$ cat src/rtl/alu.sv
// Registered ALU: sixteen operations on two unsigned WIDTH-bit operands.
// The result and the carry of A+B are captured on every rising clock edge,
// giving one cycle of latency and one operation per cycle. Reset is
// synchronous and active-low, and it clears both output registers.
module alu #(
  parameter int WIDTH = 8
) (
  input  logic             clk,
  input  logic             rst_n,
  input  logic [WIDTH-1:0] A,
  input  logic [WIDTH-1:0] B,
  input  logic [3:0]       ALU_Sel,
  output logic [WIDTH-1:0] ALU_Out,
  output logic             CarryOut
);

  // Operation encodings
  localparam logic [3:0] OP_ADD  = 4'b0000;
  localparam logic [3:0] OP_SUB  = 4'b0001;
  localparam logic [3:0] OP_MUL  = 4'b0010;
  localparam logic [3:0] OP_DIV  = 4'b0011;
  localparam logic [3:0] OP_SHL  = 4'b0100;
  localparam logic [3:0] OP_SHR  = 4'b0101;
  localparam logic [3:0] OP_ROL  = 4'b0110;
  localparam logic [3:0] OP_ROR  = 4'b0111;
  localparam logic [3:0] OP_AND  = 4'b1000;
  localparam logic [3:0] OP_OR   = 4'b1001;
  localparam logic [3:0] OP_XOR  = 4'b1010;
  localparam logic [3:0] OP_NOR  = 4'b1011;
  localparam logic [3:0] OP_NAND = 4'b1100;
  localparam logic [3:0] OP_XNOR = 4'b1101;
  localparam logic [3:0] OP_GT   = 4'b1110;
  localparam logic [3:0] OP_EQ   = 4'b1111;

  logic [WIDTH:0]   sum_full;   // A+B with the carry bit kept
  logic [WIDTH-1:0] result;     // next value of ALU_Out
  logic [WIDTH-1:0] quotient;   // A/B, all-ones when B is zero

  // The carry always comes from the extended sum, whatever ALU_Sel says
  assign sum_full = {1'b0, A} + {1'b0, B};

  // Division by zero saturates to all-ones instead of being left undefined
  always_comb begin
    quotient = '1;
    if (B != '0) begin
      quotient = A / B;
    end
  end

  // Select the result of the requested operation
  always_comb begin
    result = '0;
    case (ALU_Sel)
      OP_ADD:  result = sum_full[WIDTH-1:0];
      OP_SUB:  result = A - B;
      OP_MUL:  result = A * B;
      OP_DIV:  result = quotient;
      OP_SHL:  result = {A[WIDTH-2:0], 1'b0};
      OP_SHR:  result = {1'b0, A[WIDTH-1:1]};
      OP_ROL:  result = {A[WIDTH-2:0], A[WIDTH-1]};
      OP_ROR:  result = {A[0], A[WIDTH-1:1]};
      OP_AND:  result = A & B;
      OP_OR:   result = A | B;
      OP_XOR:  result = A ^ B;
      OP_NOR:  result = ~(A | B);
      OP_NAND: result = ~(A & B);
      OP_XNOR: result = ~(A ^ B);
      OP_GT:   result = {{(WIDTH-1){1'b0}}, (A > B)};
      OP_EQ:   result = {{(WIDTH-1){1'b0}}, (A == B)};
      default: result = '0;
    endcase
  end

  // Output registers; a low rst_n discards the operation at this edge
  always_ff @(posedge clk) begin
    if (!rst_n) begin
      ALU_Out  <= '0;
      CarryOut <= 1'b0;
    end else begin
      ALU_Out  <= result;
      CarryOut <= sum_full[WIDTH];
    end
  end

endmodule

$ cat config.mk
export PLATFORM = ihp-sg13g2
export DESIGN_NAME = alu
export DESIGN_NICKNAME = d
export VERILOG_FILES = /design/src/rtl/alu.sv
export SDC_FILE = /design/constraint.sdc
export NUM_CORES = 1
export LEC_CHECK = 0
export BUFFER_PORTS_ARGS = -buffer_cell sg13g2_buf_2
export CAP_MARGIN = 10
export CORE_MARGIN = 20
export CORE_UTILIZATION = 38
export DETAILED_ROUTE_END_ITERATION = 10
export GPL_ROUTABILITY_DRIVEN = 0
export PLACE_DENSITY_LB_ADDON = 0.1
export SLEW_MARGIN = 20
export SYNTH_ARGS = -nofsm -noshare
export SYNTH_HDL_FRONTEND = slang
export SYNTH_SLANG_ARGS = --single-unit
$ cat constraint.sdc
create_clock -name clk -period 17 [get_ports clk]
set_input_delay 2.55 -clock clk [delete_from_list [all_inputs] [get_ports clk]]
set_output_delay 2.55 -clock clk [all_outputs]
set_load 0.02 [all_outputs]
$ cat ihp-sg13g2_excerpts/config.mk
# Excerpt of ihp-sg13g2/config.mk
# The design's config.mk overrides what is set with ?=.
export DONT_USE_CELLS += \
sg13g2_lgcp_1 \
sg13g2_sighold \
sg13g2_slgcp_1 \
sg13g2_dfrbp_2
export IO_PLACER_V ?= Metal2
export IO_PLACER_H ?= Metal3
export MIN_ROUTING_LAYER    ?= Metal2
export MAX_ROUTING_LAYER    ?= Metal5
$ cat ihp-sg13g2_excerpts/tech.lef
# Excerpt of ihp-sg13g2/lef/sg13g2_tech.lef
LAYER Metal1
  TYPE ROUTING ;
  DIRECTION HORIZONTAL ;
  PITCH 0.42 ;
  WIDTH 0.16 ;
END Metal1
LAYER Metal2
  TYPE ROUTING ;
  DIRECTION VERTICAL ;
  PITCH 0.48 ;
  WIDTH 0.20 ;
END Metal2
LAYER Metal3
  TYPE ROUTING ;
  DIRECTION HORIZONTAL ;
  PITCH 0.42 ;
  WIDTH 0.20 ;
END Metal3
LAYER Metal4
  TYPE ROUTING ;
  DIRECTION VERTICAL ;
  PITCH 0.48 ;
  WIDTH 0.20 ;
END Metal4
LAYER Metal5
  TYPE ROUTING ;
  DIRECTION HORIZONTAL ;
  PITCH 0.42 ;
  WIDTH 0.20 ;
END Metal5
# Excerpt of ihp-sg13g2/lef/sg13g2_stdcell.lef
SITE CoreSite
  CLASS CORE ;
  SIZE 0.48 BY 3.78 ;
END CoreSite
$ cat ihp-sg13g2_excerpts/setRC.tcl
# Excerpt of ihp-sg13g2/setRC.tcl
# kohm/um and pF/um, for estimates until the routed wires are extracted.
set_layer_rc -layer Metal2 -resistance 2.53519E-03 -capacitance 1.69121E-04
set_layer_rc -layer Metal3 -resistance 1.54329E-03 -capacitance 1.82832E-04
set_layer_rc -layer Metal4 -resistance 6.31424E-04 -capacitance 1.66454E-04
set_layer_rc -layer Metal5 -resistance 6.84051E-04 -capacitance 8.57431E-05
set_wire_rc -signal -resistance 2.07259E-03 -capacitance 1.73072E-04
set_wire_rc -clock -resistance 2.48603E-03 -capacitance 1.44812E-04
$ cat ihp-sg13g2_excerpts/cells.lib
/* Parts of the Liberty data used for synthesis and timing (excerpt, values as in the source).
   Cells: for some kinds of gate, the type with the most instances after synthesis of the first run.
   Some cells of the worst setup path after layout of the first run are included. Some of that
   path's arcs have their delay table, with only the index points near the path's slews and loads.
   Of an arc's conditions, only those that set its delay on the path are kept. Other cells,
   attributes and tables are omitted. */
/* ihp-sg13g2/lib/sg13g2_stdcell_typ_1p20V_25C.lib */
library (sg13g2_stdcell_typ_1p20V_25C) {
  delay_model : table_lookup;
  capacitive_load_unit (1,pf);
  leakage_power_unit : "1pW";
  time_unit : "1ns";
  voltage_unit : "1V";
  input_threshold_pct_fall : 50;
  input_threshold_pct_rise : 50;
  nom_temperature : 25;
  nom_voltage : 1.2;
  output_threshold_pct_fall : 50;
  output_threshold_pct_rise : 50;
  slew_lower_threshold_pct_fall : 20;
  slew_lower_threshold_pct_rise : 20;
  slew_upper_threshold_pct_fall : 80;
  slew_upper_threshold_pct_rise : 80;
  operating_conditions (sg13g2_stdcell_typ_1p20V_25C) {
    process : 1;
    temperature : 25;
    voltage : 1.2;
  }
  lu_table_template (TIMING_DELAY_7x7ds1) {
    variable_1 : input_net_transition;
    variable_2 : total_output_net_capacitance;
  }
  cell (sg13g2_a21oi_1) {
    area : 9.072;
    cell_leakage_power : 114.477;
    pin (Y) {
      direction : "output";
      function : "!((A1*A2)+B1)";
    }
    pin (A1) {
      direction : "input";
      capacitance : 0.00301392;
    }
    pin (A2) {
      direction : "input";
      capacitance : 0.00304949;
    }
    pin (B1) {
      direction : "input";
      capacitance : 0.00287829;
    }
  }
  cell (sg13g2_a221oi_1) {
    area : 14.5152;
    pin (Y) {
      direction : "output";
      function : "!((A1*A2)+(B1*B2)+C1)";
      timing () {
        related_pin : "A1";
        timing_sense : negative_unate;
        timing_type : combinational;
        when : "(A2 * B1 * !B2 * !C1)";
        cell_rise (TIMING_DELAY_7x7ds1) {
          index_1 ("0.0186, 0.0966, 0.174");
          index_2 ("0.001, 0.0234, 0.039");
          values ( \
            "0.10679, 0.30735, 0.444921", \
            "0.135137, 0.3378, 0.475713", \
            "0.154811, 0.360753, 0.498959" \
          );
        }
      }
    }
    pin (A1) {
      direction : "input";
      capacitance : 0.00296655;
    }
    pin (A2) {
      direction : "input";
      capacitance : 0.00300247;
    }
    pin (B1) {
      direction : "input";
      capacitance : 0.00292453;
    }
    pin (B2) {
      direction : "input";
      capacitance : 0.00302059;
    }
    pin (C1) {
      direction : "input";
      capacitance : 0.0028559;
    }
  }
  cell (sg13g2_a22oi_1) {
    area : 10.8486;
    pin (Y) {
      direction : "output";
      function : "!((A1*A2)+(B1*B2))";
      timing () {
        related_pin : "A2";
        timing_sense : negative_unate;
        timing_type : combinational;
        when : "(A1 * B1)";
        cell_rise (TIMING_DELAY_7x7ds1) {
          index_1 ("0.0966, 0.174, 0.3294");
          index_2 ("0.0234, 0.039, 0.0648");
          values ( \
            "0.225951, 0.315976, 0.46448", \
            "0.254308, 0.345001, 0.493732", \
            "0.304329, 0.400462, 0.552075" \
          );
        }
      }
    }
    pin (A1) {
      direction : "input";
      capacitance : 0.00310361;
    }
    pin (A2) {
      direction : "input";
      capacitance : 0.00309569;
    }
    pin (B1) {
      direction : "input";
      capacitance : 0.00303787;
    }
    pin (B2) {
      direction : "input";
      capacitance : 0.00301539;
    }
  }
  cell (sg13g2_buf_1) {
    area : 7.2576;
    cell_leakage_power : 110.317;
    pin (X) {
      direction : "output";
      function : "A";
    }
    pin (A) {
      direction : "input";
      capacitance : 0.00226339;
    }
  }
  cell (sg13g2_buf_2) {
    area : 9.072;
    pin (X) {
      direction : "output";
      function : "A";
      timing () {
        related_pin : "A";
        timing_sense : positive_unate;
        timing_type : combinational;
        cell_fall (TIMING_DELAY_7x7ds1) {
          index_1 ("0.0186, 0.0966, 0.174");
          index_2 ("0.001, 0.0468, 0.078");
          values ( \
            "0.0610477, 0.122568, 0.157706", \
            "0.0973287, 0.160149, 0.195372", \
            "0.121182, 0.185907, 0.221283" \
          );
        }
      }
    }
    pin (A) {
      direction : "input";
      capacitance : 0.00261926;
    }
  }
  cell (sg13g2_nand2_1) {
    area : 7.2576;
    cell_leakage_power : 81.2456;
    pin (Y) {
      direction : "output";
      function : "!(A*B)";
    }
    pin (A) {
      direction : "input";
      capacitance : 0.00288593;
    }
    pin (B) {
      direction : "input";
      capacitance : 0.00297812;
    }
  }
  cell (sg13g2_nand4_1) {
    area : 10.8864;
    pin (Y) {
      direction : "output";
      function : "!(A*B*C*D)";
      timing () {
        related_pin : "A";
        timing_sense : negative_unate;
        timing_type : combinational;
        cell_fall (TIMING_DELAY_7x7ds1) {
          index_1 ("0.0966, 0.174");
          index_2 ("0.001, 0.0234");
          values ( \
            "0.0832838, 0.269501", \
            "0.101703, 0.302745" \
          );
        }
      }
    }
    pin (A) {
      direction : "input";
      capacitance : 0.00287103;
    }
    pin (B) {
      direction : "input";
      capacitance : 0.00301034;
    }
    pin (C) {
      direction : "input";
      capacitance : 0.00302907;
    }
    pin (D) {
      direction : "input";
      capacitance : 0.00299934;
    }
  }
  cell (sg13g2_nor2_1) {
    area : 7.2576;
    cell_leakage_power : 82.9235;
    pin (Y) {
      direction : "output";
      function : "!(A+B)";
    }
    pin (A) {
      direction : "input";
      capacitance : 0.00304068;
    }
    pin (B) {
      direction : "input";
      capacitance : 0.00291906;
    }
  }
  cell (sg13g2_o21ai_1) {
    area : 9.072;
    cell_leakage_power : 126.64;
    pin (Y) {
      direction : "output";
      function : "!((A1+A2)*B1)";
      timing () {
        related_pin : "A2";
        timing_sense : negative_unate;
        timing_type : combinational;
        cell_fall (TIMING_DELAY_7x7ds1) {
          index_1 ("0.0966, 0.174");
          index_2 ("0.001, 0.0234, 0.039");
          values ( \
            "0.0625656, 0.168741, 0.233757", \
            "0.0752713, 0.197652, 0.26575" \
          );
        }
      }
    }
    pin (A1) {
      direction : "input";
      capacitance : 0.00337155;
    }
    pin (A2) {
      direction : "input";
      capacitance : 0.0033406;
    }
    pin (B1) {
      direction : "input";
      capacitance : 0.00320963;
    }
  }
  cell (sg13g2_or3_1) {
    area : 12.7008;
    pin (X) {
      direction : "output";
      function : "(A+B+C)";
      timing () {
        related_pin : "B";
        timing_sense : positive_unate;
        timing_type : combinational;
        cell_fall (TIMING_DELAY_7x7ds1) {
          index_1 ("0.0966, 0.174, 0.3294");
          index_2 ("0.001, 0.0234, 0.039");
          values ( \
            "0.156272, 0.231527, 0.269774", \
            "0.177169, 0.254006, 0.292505", \
            "0.209146, 0.28931, 0.328312" \
          );
        }
      }
    }
    pin (A) {
      direction : "input";
      capacitance : 0.00259423;
    }
    pin (B) {
      direction : "input";
      capacitance : 0.00252763;
    }
    pin (C) {
      direction : "input";
      capacitance : 0.00240308;
    }
  }
  cell (sg13g2_xnor2_1) {
    area : 14.5152;
    pin (Y) {
      direction : "output";
      function : "!(A^B)";
      timing () {
        related_pin : "B";
        timing_sense : non_unate;
        timing_type : combinational;
        cell_rise (TIMING_DELAY_7x7ds1) {
          index_1 ("0.0186, 0.0966, 0.174");
          index_2 ("0.001, 0.0234");
          values ( \
            "0.04714, 0.18021", \
            "0.0754391, 0.216223", \
            "0.0931871, 0.250497" \
          );
        }
      }
    }
    pin (A) {
      direction : "input";
      capacitance : 0.00562179;
    }
    pin (B) {
      direction : "input";
      capacitance : 0.00508831;
    }
  }
}
After elaboration in Yosys (flattened, before gate mapping)

Cells that the tools add are included.

Register bits after elaboration: 9
Input bits: 22
Output and inout port bits: 9
Logic and storage cells: 33

Add/sub/neg operators: 2
Multiply operators: 1
Divide/modulo/power cells: 1
Magnitude comparators: 1
Equality and inequality tests: 16
Multiplexer cells: 2
Bitwise logic cells: 6
Reductions and logical operators: 2

Operator list:

| cell                                                 | count |
|---|---|
| case mux 8 bit (16 select lines)                     | 1 |
| equality test 4 bit (second input constant)          | 8 |
| inverter 8 bit                                       | 3 |
| equality test 4 x 3 -> 1 bit (second input constant) | 4 |
| adder 8 x 8 -> 9 bit                                 | 1 |
| AND 8 bit                                            | 1 |
| divider 8 x 8 -> 8 bit                               | 1 |
| equality test 4 x 2 -> 1 bit (second input constant) | 2 |
| equality test 8 bit                                  | 1 |
| > comparator 8 bit                                   | 1 |
| multiplier 8 x 8 -> 8 bit                            | 1 |
| 2-to-1 mux 8 bit                                     | 1 |
| OR 8 bit                                             | 1 |
| nonzero test 8 bit                                   | 1 |
| subtractor 8 bit                                     | 1 |
| bitwise XOR 8 bit                                    | 1 |
| equality test 4 x 1 -> 1 bit (second input constant) | 1 |
| logical NOT 4 bit                                    | 1 |

Logic depth before layout (Yosys ltp)

Gate-level depths: netlist of the first run.

Depth in word-level cells: 3
Mapped depth: 35
Depth with buffers taken out: 26

Worst setup path before layout of the first run

No wires, ideal clock.

Path kind: input port to flip-flop
Start: input port B[6]
End: register ALU_Out[0]
Library setup time: 0.138 ns
Arrival: 6.966 ns
Slack: 9.896 ns
Cell stages on the path: 33
Cell sequence: buf_8 or4_1 buf_4 nand2b_2 or3_1 o21ai_1 a21oi_2 o21ai_1 buf_4 a21oi_1 nor3_2 a221oi_1 or4_1 buf_4 a221oi_1 or4_1 buf_4 a221oi_1 or4_1 buf_2 a221oi_1 mux2_1 or4_1 a22oi_1 buf_2 a221oi_1 or4_1 a221oi_1 xnor2_1 nand4_1 o21ai_1 nand2_1 a221oi_1

Cells in the longest elaborated chain, start to end: 3
Elaborated cells between the ends (all ways): 6
Those cells by class: div: 1; order compare: 1; eq/ne: 1; mux: 2; reduce/logical: 1

RTL lines:

| what                                                         | RTL line | source |
|---|---|---|
| start: declaration                                           | 11       | `input logic [WIDTH-1:0] B,` |
| divider 8 x 8 -> 8 bit or nonzero test 8 bit (tied branches) | 46, 45   |  |
| 2-to-1 mux 8 bit                                             | 45       | `if (B != '0) begin` |
| case mux 8 bit (16 select lines) *                           | 53       | `case (ALU_Sel)` |
| end signal: assignment                                       | 80       | `ALU_Out <= result;` |
| end: declaration                                             | 13       | `output logic [WIDTH-1:0] ALU_Out,` |

Every way passes the cells marked *; elsewhere a longest branch is shown, timed or not.
A chain may end at the register's enable or synchronous reset.

Worst setup path in the final report of the first run

Start: input port B[7]
End: register ALU_Out[0]

Same word-level chain as after synthesis.

Cells and area after synthesis of the first run, for the excerpt's cell types

Cells by type:

| library cell                  | count | area of all instances (sq um) |
|---|---|---|
| nand2_1                       | 108   | 783.8 |
| nor2_1                        | 92    | 667.7 |
| a21oi_1                       | 83    | 753.0 |
| o21ai_1                       | 83    | 753.0 |
| buf_1                         | 63    | 457.2 |
| xnor2_1                       | 54    | 783.8 |
| a221oi_1                      | 33    | 479.0 |
| a22oi_1                       | 31    | 336.3 |
| buf_2                         | 10    | 90.7 |
| or3_1                         | 8     | 101.6 |
| nand4_1                       | 7     | 76.2 |
| types not in the excerpt (27) | 269   | 3235.1 |
| all cells                     | 841   | 8517.4 |

Cell delays on the worst setup path of the routed design of the first run

With extracted wires. A load is pins plus wire; the timer also models wire resistance, so a delay can differ from the table's value at that load.

Path kind: input port to flip-flop
Input arrival: 2.5500 ns

Arcs:

| library cell     | arc      | transitions  | wire delay to the input (ns) | slew at the input (ns) | fanout | output load (pF) | cell delay (ns) |
|---|---|---|---|---|---|---|---|
| buf_2            | A to X   | fall to fall | 0.0000                       | 0.0001                 | 8      | 0.0548           | 0.1216 |
| or4_1            | A to X   | fall to fall | 0.0014                       | 0.0922                 | 5      | 0.0252           | 0.3026 |
| nand2b_2         | A_N to Y | fall to fall | 0.0007                       | 0.1094                 | 6      | 0.0243           | 0.1796 |
| or3_1            | B to X   | fall to fall | 0.0003                       | 0.0969                 | 1      | 0.0042           | 0.1670 |
| o21ai_1          | A2 to Y  | fall to rise | 0.0000                       | 0.0374                 | 3      | 0.0180           | 0.1866 |
| a21oi_2          | A1 to Y  | rise to fall | 0.0002                       | 0.2056                 | 4      | 0.0186           | 0.1385 |
| o21ai_1          | A1 to Y  | fall to rise | 0.0004                       | 0.0985                 | 6      | 0.0252           | 0.2689 |
| a21oi_1          | A1 to Y  | rise to fall | 0.0003                       | 0.2731                 | 2      | 0.0093           | 0.1573 |
| a22oi_1          | A2 to Y  | fall to rise | 0.0001                       | 0.1111                 | 6      | 0.0256           | 0.2435 |
| a221oi_1         | C1 to Y  | rise to fall | 0.0003                       | 0.2426                 | 2      | 0.0096           | 0.1138 |
| or4_1            | B to X   | fall to fall | 0.0001                       | 0.1126                 | 6      | 0.0256           | 0.3049 |
| a221oi_1         | B2 to Y  | fall to rise | 0.0002                       | 0.1104                 | 2      | 0.0073           | 0.1971 |
| [... 4 more ...] | -        | -            | -                            | -                      | -      | -                | - |
| buf_1            | A to X   | rise to rise | 0.0003                       | 0.4003                 | 8      | 0.0388           | 0.2557 |
| o21ai_1          | A2 to Y  | rise to fall | 0.0003                       | 0.1644                 | 2      | 0.0070           | 0.1061 |
| or4_1            | B to X   | fall to fall | 0.0001                       | 0.0686                 | 1      | 0.0034           | 0.2076 |
| a22oi_1          | B1 to Y  | fall to rise | 0.0000                       | 0.0429                 | 5      | 0.0213           | 0.1879 |
| a221oi_1         | A2 to Y  | rise to fall | 0.0003                       | 0.2092                 | 4      | 0.0168           | 0.2039 |
| or4_1            | B to X   | fall to fall | 0.0001                       | 0.1635                 | 3      | 0.0117           | 0.2667 |
| a221oi_1         | A2 to Y  | fall to rise | 0.0001                       | 0.0700                 | 1      | 0.0066           | 0.1890 |
| xnor2_1          | B to Y   | rise to rise | 0.0001                       | 0.1484                 | 3      | 0.0125           | 0.1650 |
| nand4_1          | A to Y   | rise to fall | 0.0002                       | 0.1426                 | 1      | 0.0041           | 0.1212 |
| o21ai_1          | A2 to Y  | fall to rise | 0.0000                       | 0.0988                 | 1      | 0.0036           | 0.1073 |
| nand2_1          | A to Y   | rise to fall | 0.0000                       | 0.0816                 | 1      | 0.0050           | 0.0682 |
| a221oi_1         | A1 to Y  | fall to rise | 0.0000                       | 0.0501                 | 1      | 0.0020           | 0.1268 |

Arrival: 7.8991 ns
Required time: 16.9853 ns
Slack: 9.0862 ns

==> results of run 1 <==
cell usage after synthesis, types with 2 or more instances:
| master | n | area, um2 |
|---|---|---|
| a21o_1 | 25 | 318 |
| a21oi_1 | 83 | 753 |
| a221oi_1 | 33 | 479 |
| a22oi_1 | 31 | 336 |
| and2_1 | 20 | 181 |
| and3_1 | 4 | 50.8 |
| and4_1 | 3 | 43.5 |
| buf_1 | 63 | 457 |
| buf_2 | 10 | 90.7 |
| buf_4 | 6 | 87.1 |
| buf_8 | 2 | 47.2 |
| dfrbpq_1 | 9 | 441 |
| inv_1 | 35 | 191 |
| mux2_1 | 13 | 236 |
| nand2_1 | 108 | 784 |
| nand2b_1 | 21 | 191 |
| nand3_1 | 27 | 245 |
| nand3b_1 | 4 | 50.8 |
| nand4_1 | 7 | 76.2 |
| nor2_1 | 92 | 668 |
| nor2b_1 | 11 | 99.8 |
| nor3_1 | 25 | 227 |
| nor3_2 | 2 | 32.7 |
| nor4_1 | 6 | 65.3 |
| nor4_2 | 3 | 65.3 |
| o21ai_1 | 83 | 753 |
| or2_1 | 16 | 145 |
| or3_1 | 8 | 102 |
| or4_1 | 8 | 116 |
| xnor2_1 | 54 | 784 |
| xor2_1 | 22 | 319 |
tightest hold or removal path, cell delays in order:
cell      delay [ns]
buf_2           0.06
o21ai_1         0.04
a221oi_1        0.03
worst paths after layout:
path	start	end	slack (ns)	depth (start not counted)
worst max-delay path	B[7]	ALU_Out[0]	9.09	28
worst min-delay path	rst_n	ALU_Out[0]	2.60	3
registers in the layout, summed over array words and instances, names as in the netlist:
signal / cells
ALU_Out: 8
CarryOut: 1
cell usage in the layout, fill, tap and decap left out, types with 2 or more instances in the layout:
| cell | n |
|---|---|
| nand4_1 | 7 |
| nor4_1 | 6 |
| buf_1 | 73 |
| nand3b_1 | 4 |
| xnor2_1 | 54 |
| nor3_1 | 25 |
| nand2b_1 | 21 |
| nor2_1 | 92 |
| o21ai_1 | 83 |
| or3_1 | 8 |
| xor2_1 | 22 |
| and2_1 | 20 |
| a22oi_1 | 31 |
| nand2_1 | 108 |
| buf_2 | 30 |
| or4_1 | 8 |
| tiehi | 9 |
| a221oi_1 | 33 |
| or2_1 | 16 |
| and4_1 | 3 |
| mux2_1 | 13 |
| inv_1 | 36 |
| nand3_1 | 27 |
| nor2b_1 | 11 |
| dfrbpq_1 | 9 |
| nor3_2 | 2 |
| a21oi_1 | 83 |
| buf_8 | 3 |
| a21o_1 | 25 |
| nor4_2 | 3 |
| and3_1 | 4 |
kinds of logic after synthesis:
family / after synthesis / share of synthesized area (%)
DFF: 9 / 5.18
other: 1 / 0.0852
AOI/OAI and AO/OA: 256 / 31.2
muxes: 13 / 2.77
buffers and inverters: 116 / 10.2
and+or+nand+nor: 370 / 37.6
xor gates and xnor gates: 76 / 13.0
through the flow:
stage               cells  area, um2  util (%)  hold slack (ns)  power (mW)
floorplan             849       8580         -             2.64       0.115
CTS                   875       8770      40.9             2.60       0.160
finish                875       8770      40.9             2.60       0.161
global route          875       8770      40.9             2.62       0.173
detailed placement    871       8700      40.6             2.73       0.141
global placement      871       8700      40.6             2.74       0.140
area by class of cell:
| cell class | count | area share (%) |
|---|---|---|
| clock buffer | 3 | 0.807 |
| clock inverter | 1 | 0.0620 |
| inverter | 35 | 2.17 |
| multi-input combinational | 715 | 82.0 |
| sequential | 9 | 5.03 |
| tie | 9 | 0.745 |
| timing repair buffer | 103 | 9.14 |
power groups by stage:
| stage | Combinational [mW] | Clock [mW] | Sequential [mW] |
|---|---|---|---|
| after CTS | 0.110 | 0.0191 | 0.0318 |
| after floorplan | 0.0816 | 0 | 0.0333 |
| after detailed placement | 0.109 | 0 | 0.0320 |
| after global routing | 0.121 | 0.0200 | 0.0318 |
| final | 0.110 | 0.0192 | 0.0318 |
| after global placement | 0.108 | 0 | 0.0320 |
per-layer routing:
layer   vias up  wire [um]
Metal5        -         38
Metal4        4       1540
Metal3      258      11600
Metal2     2850      12000
Metal1     2984          -
==> metrics.md, run 1 <==
| Metric | Value |
|---|---|
| Outcome | `finished, final reports clean` |
| FF+latch count, synth | `9` |
| Syn Inst Count | `between 800 and 900` |
| CTS sink count | `9` |
| Netlist Area Pre-Place | `8520 um2` |
| Fraction of layout cells with a size suffix above 1 | `5.03%` |
| Total grt overflow | `0` |
| CP max stage delay | `0.37 ns` |
| Metal3 Resource Use GR | `around 15%` |
| Max H-tree Level | `1` |
| Crit path required time | `16.99 ns` |
| Number of global-route vias before repair | `5720` |
| Unrepaired setup endpoints after global routing | `no` |
| Fin. Hold Viols | `0` |
| LEAKAGE | `803 nW` |
| Startpoint Class | `input port` |
| Via count | `a little over 6000` |
| Core area | `between 20000 and 25000 um2` |
| # setup viols final | `0` |
| Nets@finish | `898` |
| DP Worst Slack | `9.08 ns` |
| Crit Path Class | `input port to flop` |
| Global-route usage over all layers | `9.00%` |
| CP Buf/Inv Count | `2` |
| Vias per cell | `6.97` |
| Syn_area_per_cell | `10.1 um2` |
| Post-synthesis sequential area ratio | `approximately 5.2%` |
| Initial Util | `about two fifths` |
| Largest net degree at the start of global routing | `9` |
| First-pass GRT wire length | `38.4 mm` |
| Slew headroom | `79.9%` |
| Sw Pwr | `0.0747 mW` |
| Setup bufs post-CTS | `0` |
| Tapcell Cnt | `0` |
| DR iter-0 viols | `455` |
| Number of buffers created by CTS | `3` |
| Clk buf depth | `2` |
| Pint | `0.0856 mW` |
| Die ar. | `36000 um2` |
| Worst-Margin Slew | `0.505 ns` |
| Netlist cell types | `38` |
| Fin. max-slew vios | `0` |
| Sw Share | `46.4%` |
| N_diodes | `0` |
| CTS resizes | `0` |
| Final period utilization | `between 40% and 50%` |
| Final wirelength | `25.2 mm` |
| Worst Slack Setup Final | `9.09 ns` |
| CP max FO | `8` |
| Die height | `190 um` |
| Drt drc | `0` |
| Max Clk Rate | `126 MHz` |
| Die Wd | `190 um` |
| TNS Setup | `0 ns` |
| Max-fanout violation count | `0` |
| Register cell area after layout | `roughly 440 um2` |
| Io pins | `31` |
| Site Rows | `38` |
| Pwr per Cell Area | `18.4 nW/um2` |
| Ys flop type | `dfrbpq_1` |
| Root buf cell | `buf_8` |
| Yosys warns | `1` |
| Peak VDD IR | `0.195 mV` |
| Global Route Metal2 Usage | `22.2%` |
| Clock Power Share | `11.9%` |
| # fillers | `about 1500` |
| Crit path time final | `7.91 ns` |
| Post-CTS Hold Fix Bufs | `0` |
| PortBufs | `30` |
| Combinational share of power | `68.4%` |
| Initial antenna violation count | `0` |
| Max stage delay cell, worst path | `a221oi_1` |
| ANT nets after route | `0` |
| TritonCTS clock tree | `built` |
| DPL Wire Length | `20.8 mm` |
| Routed WL per cell | `approximately 29 um` |
| Initial DRT Pass Iterations | `4` |
| GRT Metal4 Usage | `0%` |
| Area of the multi-input gates | `7200 um2` |
| Worst Setup End Kind | `flop` |
| Clk slew on worst S/H paths | `0.02 ns` |
| Most common cell on crit path | `a221oi_1` |
| Crit path max-delay family | `compound AO/OA/AOI/OAI gates` |
| Maximum capacitance violations | `0` |
| Share of power burned in registers | `19.7%` |
| Area grow syn2layout | `2.98%` |
| Worst min path class | `input port to flop` |
| Crit path DAT | `7.90 ns` |
| Layer with the highest usage | `Metal2` |
Power figures use the tool's default switching activity.
==> run 2: changes to the inputs <==
--- a/config.mk
+++ b/config.mk
@@ -5,6 +5,7 @@
 export SDC_FILE = /design/constraint.sdc
 export NUM_CORES = 1
 export LEC_CHECK = 0
+export ABC_AREA = 1
 export BUFFER_PORTS_ARGS = -buffer_cell sg13g2_buf_2
 export CAP_MARGIN = 10
 export CORE_MARGIN = 20
==> constraint.sdc (replaced) <==
create_clock -name clk -period 6.6 [get_ports clk]
set_input_delay 0.99 -clock clk [delete_from_list [all_inputs] [get_ports clk]]
set_output_delay 0.99 -clock clk [all_outputs]
set_load 0.02 [all_outputs]
==> run 2 against run 1 <==
  * Area after synthesis decreased by 28%
  * Largest power group unchanged
  * Global-route usage shrank 1.5 points
  * Clock power grew 71%
  * Cell area shrank 27%
  * Non-clock buffer count shrank 50
  * Critical endpoint unchanged
  * Cell count down 24%
  * Combinational power grew 97%
  * Wire length fell by 37%
  * Synthesized cell count is 26% lower
  * Sequential power grew to 2.5 times the previous value
  * Die area fell by 22%
  * Total power rose by 110%
==> metrics.md, run 2 <==
| Metric | Value |
|---|---|
| Outcome | `finished, final reports clean` |
| Initial Util | `40.0% (+0.29 points)` |
| Root buf cell | `buf_4` |
| Global-route usage over all layers | `7.52% (-1.5 points)` |
| Startpoint Class | `input port` |
| Nets@finish | `686 (-24%)` |
| Most frequent cells in the layout | `nand2_1, nor2_1, inv_1, a21oi_1, xnor2_1` |
| Max-fanout violation count | `0 (unchanged)` |
| Peak VDD IR | `0.535 mV (+170%)` |
| Syn_area_per_cell | `9.83 um2 (-2.9%)` |
| Worst Setup End Kind | `flop` |
| LEAKAGE | `567 nW (-29%)` |
| Netlist cell types | `32 (-16%)` |
| DPL Wire Length | `13.2 mm (-37%)` |
| Largest Register | `ALU_Out` |
| CP max stage delay | `0.28 ns (-0.09 ns)` |
| Pint | `0.184 mW (+110%)` |
| Largest net degree at the start of global routing | `9 (unchanged)` |
| Share of power burned in registers | `24.5% (+4.8 points)` |
| Die height | `167 um (-12%)` |
| Drt drc | `0 (unchanged)` |
| Vias per cell | `6.23 (-11%)` |
| Routed WL per cell | `23.9 um (-17%)` |
| Initial DRT Pass Iterations | `5 (+1)` |
| Die Wd | `167 um (-12%)` |
| Final Util | `41.7% (+0.79 points)` |
| Commonest cells post-synth | `nand2_1, nor2_1, inv_1` |
| Area grow syn2layout | `4.20%` |
| Crit path time final | `roughly 5.9 ns` |
| Sw Pwr | `0.146 mW (+96%)` |
| Final total power | `0.330 mW (+110%)` |
| Regs by FF count | `ALU_Out: 8 flops, CarryOut: 1 flops` |
| Fin. max-slew vios | `0 (unchanged)` |
| Synth top area cells | `nand2_1, xnor2_1, nor2_1` |
| Die ar. | `27900 um2 (-22%)` |
| CP max FO | `7 (-1)` |
| Crit path DAT | `5.98 ns (-1.92 ns)` |
| Crit Path Class | `input port to flop` |
| Post-CTS Hold Fix Bufs | `0 (unchanged)` |
| Metal3 routed WL | `7.84 mm (-32%)` |
| Yosys top cell by area | `nand2_1` |
| Top-count cell post-synth | `nand2_1` |
| Clk buf depth | `2 (unchanged)` |
| Most common cell on crit path | `nand2_2` |
| # setup viols final | `0 (unchanged)` |
| Io pins | `31 (unchanged)` |
| Post-synthesis sequential area ratio | `7.19% (+2.0 points)` |
| First-pass GRT wire length | `25.0 mm (-35%)` |
| Max H-tree Level | `1 (unchanged)` |
| Leading cell type in the layout, fill and taps excluded | `nand2_1` |
| Via count | `4129 (-32%)` |
| Combinational share of power | `65.5% (-2.9 points)` |
| CTS sink count | `9 (unchanged)` |
| Clk slew on worst S/H paths | `0.05 ns (+0.03 ns)` |
| N_diodes | `0 (unchanged)` |
| Core area | `15300 um2 (-29%)` |
| Register cell area after layout | `441 um2 (unchanged)` |
| Metal4 routed WL | `800 um (-48%)` |
| Unrepaired setup endpoints after global routing | `no` |
| Number of buffers created by CTS | `3 (unchanged)` |
| Max Clk Rate | `about 170 MHz` |
| TNS Setup | `0 ns (unchanged)` |
| Number of global-route vias before repair | `4015 (-30%)` |
| Tapcell Cnt | `0 (unchanged)` |
| Setup bufs post-CTS | `0 (unchanged)` |
| Total grt overflow | `0 (unchanged)` |
| Crit path required time | `6.66 ns (-10.33 ns)` |
| Final period utilization | `roughly nine tenths` |
| Yosys warns | `1 (unchanged)` |
| Area of the multi-input gates | `5030 um2 (-30%)` |
| Sw Share | `44.2% (-2.1 points)` |
| Ys flop type | `dfrbpq_1` |
| Site Rows | `32 (-16%)` |
| Initial antenna violation count | `0 (unchanged)` |
| ANT nets after route | `0 (unchanged)` |
| Syn Inst Count | `624 (-26%)` |
| PortBufs | `30 (unchanged)` |
| Worst Slack Setup Final | `0.673 ns (-8.41 ns)` |
| TritonCTS clock tree | `built` |
| # fillers | `1079 (-27%)` |
| Largest register FFs | `8 (unchanged)` |
| DR iter-0 viols | `272 (-40%)` |
| Slew headroom | `76.5% (-3.3 points)` |
| DP Worst Slack | `0.544 ns (-8.53 ns)` |
| Max stage delay cell, worst path | `nand3_1` |
| Netlist Area Pre-Place | `6130 um2 (-28%)` |
| Pwr per Cell Area | `51.7 nW/um2 (+180%)` |
| Worst-Margin Slew | `0.588 ns (+0.0836 ns)` |
| Final wirelength | `15.8 mm (-37%)` |
| Metal2 wire length | `7.18 mm (-40%)` |
| CTS resizes | `0 (unchanged)` |
| Maximum capacitance violations | `0 (unchanged)` |
| Clock Power Share | `9.9% (-2.0 points)` |
| Fraction of layout cells with a size suffix above 1 | `12.8% (+7.8 points)` |
| Fin. Hold Viols | `0 (unchanged)` |
| FF+latch count, synth | `9 (unchanged)` |
| Worst min path class | `input port to flop` |
| Share of the synthesized area in the top cell type | `13.7% (+4.5 points)` |
run 2: final timing paths:
| check | start | endpoint | slack, ns | depth (start not counted) |
|---|---|---|---|---|
| setup / recovery | B[5] | ALU_Out[0] | 0.67 | 57 |
| hold / removal | rst_n | ALU_Out[6] | 1.04 | 3 |
run 2: kinds of logic after synthesis:
logic type             share of synthesized area (%)
AO/OA/AOI/OAI                                   19.2
XOR/XNOR                                        16.3
buffers and inverters                           10.7
flip-flops                                      7.19
other                                          0.118
AND/OR/NAND/NOR                                 46.4
run 2: through the flow:
step                area (um2)  cells  hold WS [ns]
global placement          6340    659          1.23
finish                    6390    663          1.04
detailed placement        6340    659          1.23
CTS                       6390    663          1.05
global route              6390    663          1.08
floorplan                 6190    632          1.16
run 2: critical path, delay by kind of cell:
family	cells	cell delay (ns)
XOR/XNOR	1	0.15
AO/OA/AOI/OAI	9	1.11
AND/OR/NAND/NOR	42	3.15
buffers and inverters	5	0.57
run 2: final cells by class:
type	count	area share, %
timing repair buffer	53	6.87
clock buffer	3	0.681
tie	9	1.02
sequential	9	6.90
clock inverter	1	0.0852
inverter	64	5.73
multi-input combinational	524	78.7
run 2: layer usage:
metal	share of wire, %	vias to the layer above	global-route usage (%)
Metal1	-	2097	-
Metal2	45	1882	17.2
Metal3	49	142	13.3
Metal4	5.1	8	0.0642
Metal5	0.13	-	0
run 2: power by group through the flow:
stage	logic (mW)	registers [mW]	clock network (mW)
floorplan	0.169	0.0851	0
global placement	0.214	0.0818	0
detailed placement	0.215	0.0819	0
CTS	0.216	0.0810	0.0334
global route	0.242	0.0812	0.0359
finish	0.217	0.0810	0.0329
==> run 3: changes to the inputs <==
--- a/config.mk
+++ b/config.mk
@@ -13,6 +13,8 @@
 export DETAILED_ROUTE_END_ITERATION = 10
 export GPL_ROUTABILITY_DRIVEN = 0
 export PLACE_DENSITY_LB_ADDON = 0.1
+export REMOVE_ABC_BUFFERS = 1
+export SETUP_SLACK_MARGIN = 0.1
 export SLEW_MARGIN = 20
 export SYNTH_ARGS = -nofsm -noshare
 export SYNTH_HDL_FRONTEND = slang
==> run 3 against run 2 <==
  * Cell count is 0.45% higher
  * Die area is the same
  * Fmax up 2.4%
  * Via count shrank 2.5%
  * Hold slack better by 0.0027 ns
  * Sequential share of layout area is essentially flat
  * Total power shrank 0.27%
  * Wire length grew 1.4%
  * Largest cell class unchanged
  * Combinational power is essentially flat
  * Largest power group unchanged
  * Sequential power is essentially flat
==> metrics.md, run 3 (synthesis gave the netlist of run 2 again) <==
| Metric | Value |
|---|---|
| Outcome | `finished, final reports clean` |
| Largest net degree at the start of global routing | `9 (unchanged)` |
| Die ar. | `27900 um2 (unchanged)` |
| Initial antenna violation count | `0 (unchanged)` |
| Global-route usage over all layers | `7.64% (+0.12 points)` |
| Clock Power Share | `9.9% (about the same)` |
| Startpoint Class | `input port` |
| Die height | `167 um (unchanged)` |
| CTS sink count | `9 (unchanged)` |
| DR iter-0 viols | `231 (-15%)` |
| Worst-Margin Slew | `0.626 ns (+0.0372 ns)` |
| Combinational share of power | `65.6% (about the same)` |
| Initial DRT Pass Iterations | `4 (-1)` |
| Unrepaired setup endpoints after global routing | `no` |
| Hold path start | `rst_n` |
| Worst min path class | `input port to flop` |
| CP max stage delay | `0.21 ns (-0.07 ns)` |
| Number of global-route vias before repair | `4063 (+1.2%)` |
| Sw Pwr | `0.145 mW (-0.67%)` |
| Max stage delay cell, worst path | `nor3_2` |
| Regs by FF count | `ALU_Out: 8 flops, CarryOut: 1 flops` |
| Fraction of layout cells with a size suffix above 1 | `12.8% (-0.058 points)` |
| Crit path DAT | `5.85 ns (-0.13 ns)` |
| Drt drc | `0 (unchanged)` |
| Fin. max-slew vios | `0 (unchanged)` |
| Sw Share | `44.1% (-0.17 points)` |
| Pint | `0.184 mW (about the same)` |
| Peak VDD IR | `0.931 mV (+74%)` |
| Via count | `4027 (-2.5%)` |
| Clk buf depth | `2 (unchanged)` |
| Most frequent cells in the layout | `nand2_1, nor2_1, inv_1, a21oi_1, xnor2_1` |
| Initial Util | `40.0% (unchanged)` |
| Dpl cells | `660 (+0.15%)` |
| Clk slew on worst S/H paths | `0.05 ns (about the same)` |
| Max H-tree Level | `1 (unchanged)` |
| CP max FO | `7 (unchanged)` |
| Nets@finish | `689 (+0.44%)` |
| Final Util | `41.8% (+0.14 points)` |
| Core area | `15300 um2 (unchanged)` |
| Worst Setup End Kind | `flop` |
| Crit path required time | `6.66 ns (about the same)` |
| # setup viols final | `0 (unchanged)` |
| N_diodes | `0 (unchanged)` |
| Max Clk Rate | `173 MHz (+2.4%)` |
| Leading cell type in the layout, fill and taps excluded | `nand2_1` |
| Post-CTS Hold Fix Bufs | `0 (unchanged)` |
| Crit path time final | `5.79 ns (-0.138 ns)` |
| ANT nets after route | `0 (unchanged)` |
| Fin. Hold Viols | `0 (unchanged)` |
| Share of power burned in registers | `24.6% (about the same)` |
| Max-fanout violation count | `0 (unchanged)` |
| Die Wd | `167 um (unchanged)` |
| WHS Path Cells | `3 (unchanged)` |
| Area grow syn2layout | `4.55%` |
| PortBufs | `30 (unchanged)` |
| Routed WL per cell | `24.1 um (+0.99%)` |
| Site Rows | `32 (unchanged)` |
| LEAKAGE | `562 nW (-0.92%)` |
| Io pins | `31 (unchanged)` |
| Largest register FFs | `8 (unchanged)` |
| Final wirelength | `16.1 mm (+1.4%)` |
| TNS Setup | `0 ns (unchanged)` |
| DP Worst Slack | `0.557 ns (+0.0128 ns)` |
| Root buf cell | `buf_4` |
| Total grt overflow | `0 (unchanged)` |
| Hold Path End | `ALU_Out[0]` |
| Finished Layout Cells | `666 (+0.45%)` |
| First-pass GRT wire length | `25.4 mm (+1.6%)` |
| Vias per cell | `6.05 (-2.9%)` |
| DPL Wire Length | `13.7 mm (+3.7%)` |
| Worst Slack Setup Final | `0.812 ns (+0.138 ns)` |
| Final period utilization | `87.7% (-2.1 points)` |
| Maximum capacitance violations | `0 (unchanged)` |
| Tapcell Cnt | `0 (unchanged)` |
| Crit Path Class | `input port to flop` |
| Pwr per Cell Area | `51.4 nW/um2 (-0.61%)` |
| Largest Register | `ALU_Out` |
| Slew headroom | `75.1% (-1.5 points)` |
| Most common cell on crit path | `nand2_2` |
| TritonCTS clock tree | `built` |
| Number of buffers created by CTS | `3 (unchanged)` |
## run 3: changes by cell type in the layout (fill, tap and decap cells not counted)
cell,change
buf_1,+3
## run 3: area by class of cell
cell class	count	area [um2]
Fill cell	1083	8910
Multi-Input combinational cell	524	5030
Timing Repair Buffer	56	461
Sequential cell	9	441
Inverter	64	367
Tie cell	9	65.3
Clock buffer	3	43.5
Clock inverter	1	5.44
## run 3: metrics by stage
step           cell area [um2]  total power [mW]  hold slack, ns
5_1_grt                   6410             0.361            1.05
6_report                  6410             0.329            1.05
3_3_place_gp              6350             0.296            1.23
4_1_cts                   6400             0.331            1.05
2_1_floorplan             5900             0.241            1.16
3_5_place_dp              6350             0.298            1.23
## run 3: layer usage
| metal | GRT usage [%] | vias up | routed length, um |
|---|---|---|---|
| Metal1 | - | 2102 | - |
| Metal2 | 17.9 | 1817 | 7750 |
| Metal3 | 13.2 | 108 | 7620 |
| Metal4 | 0 | 0 | 703 |
| Metal5 | 0 | - | 0 |
## run 3: power groups by stage
stage | Sequential (mW) | Combinational (mW) | Clock [mW]
after floorplan | 0.0851 | 0.156 | 0
after global placement | 0.0818 | 0.214 | 0
after detailed placement | 0.0819 | 0.216 | 0
after CTS | 0.0809 | 0.216 | 0.0339
after global routing | 0.0811 | 0.243 | 0.0366
final | 0.0809 | 0.216 | 0.0325
## run 3: worst max-delay path by stage
stage	slack (ns)	end	start	cells after the start
2_1_floorplan	1.63	ALU_Out[0]	B[5]	56
3_3_place_gp	0.77	ALU_Out[0]	B[5]	58
3_5_place_dp	0.56	ALU_Out[0]	B[5]	60
4_1_cts	0.73	ALU_Out[0]	B[5]	59
5_1_grt	0.18	ALU_Out[0]	B[5]	59
6_report	0.81	ALU_Out[0]	B[5]	60
## run 3: repair_timing
item,in CTS,in global routing
hold endpoints to repair,0,0
endpoints found under the setup margin,0,1
setup buffers,0,2
resized for setup,0,0
## run 3: critical path: cells and delay by family
kind	cells	cell delay, ns
and+or+nand+nor	48	3.46
buffers and inverters	5	0.59
AOI/OAI and AO/OA	7	0.84
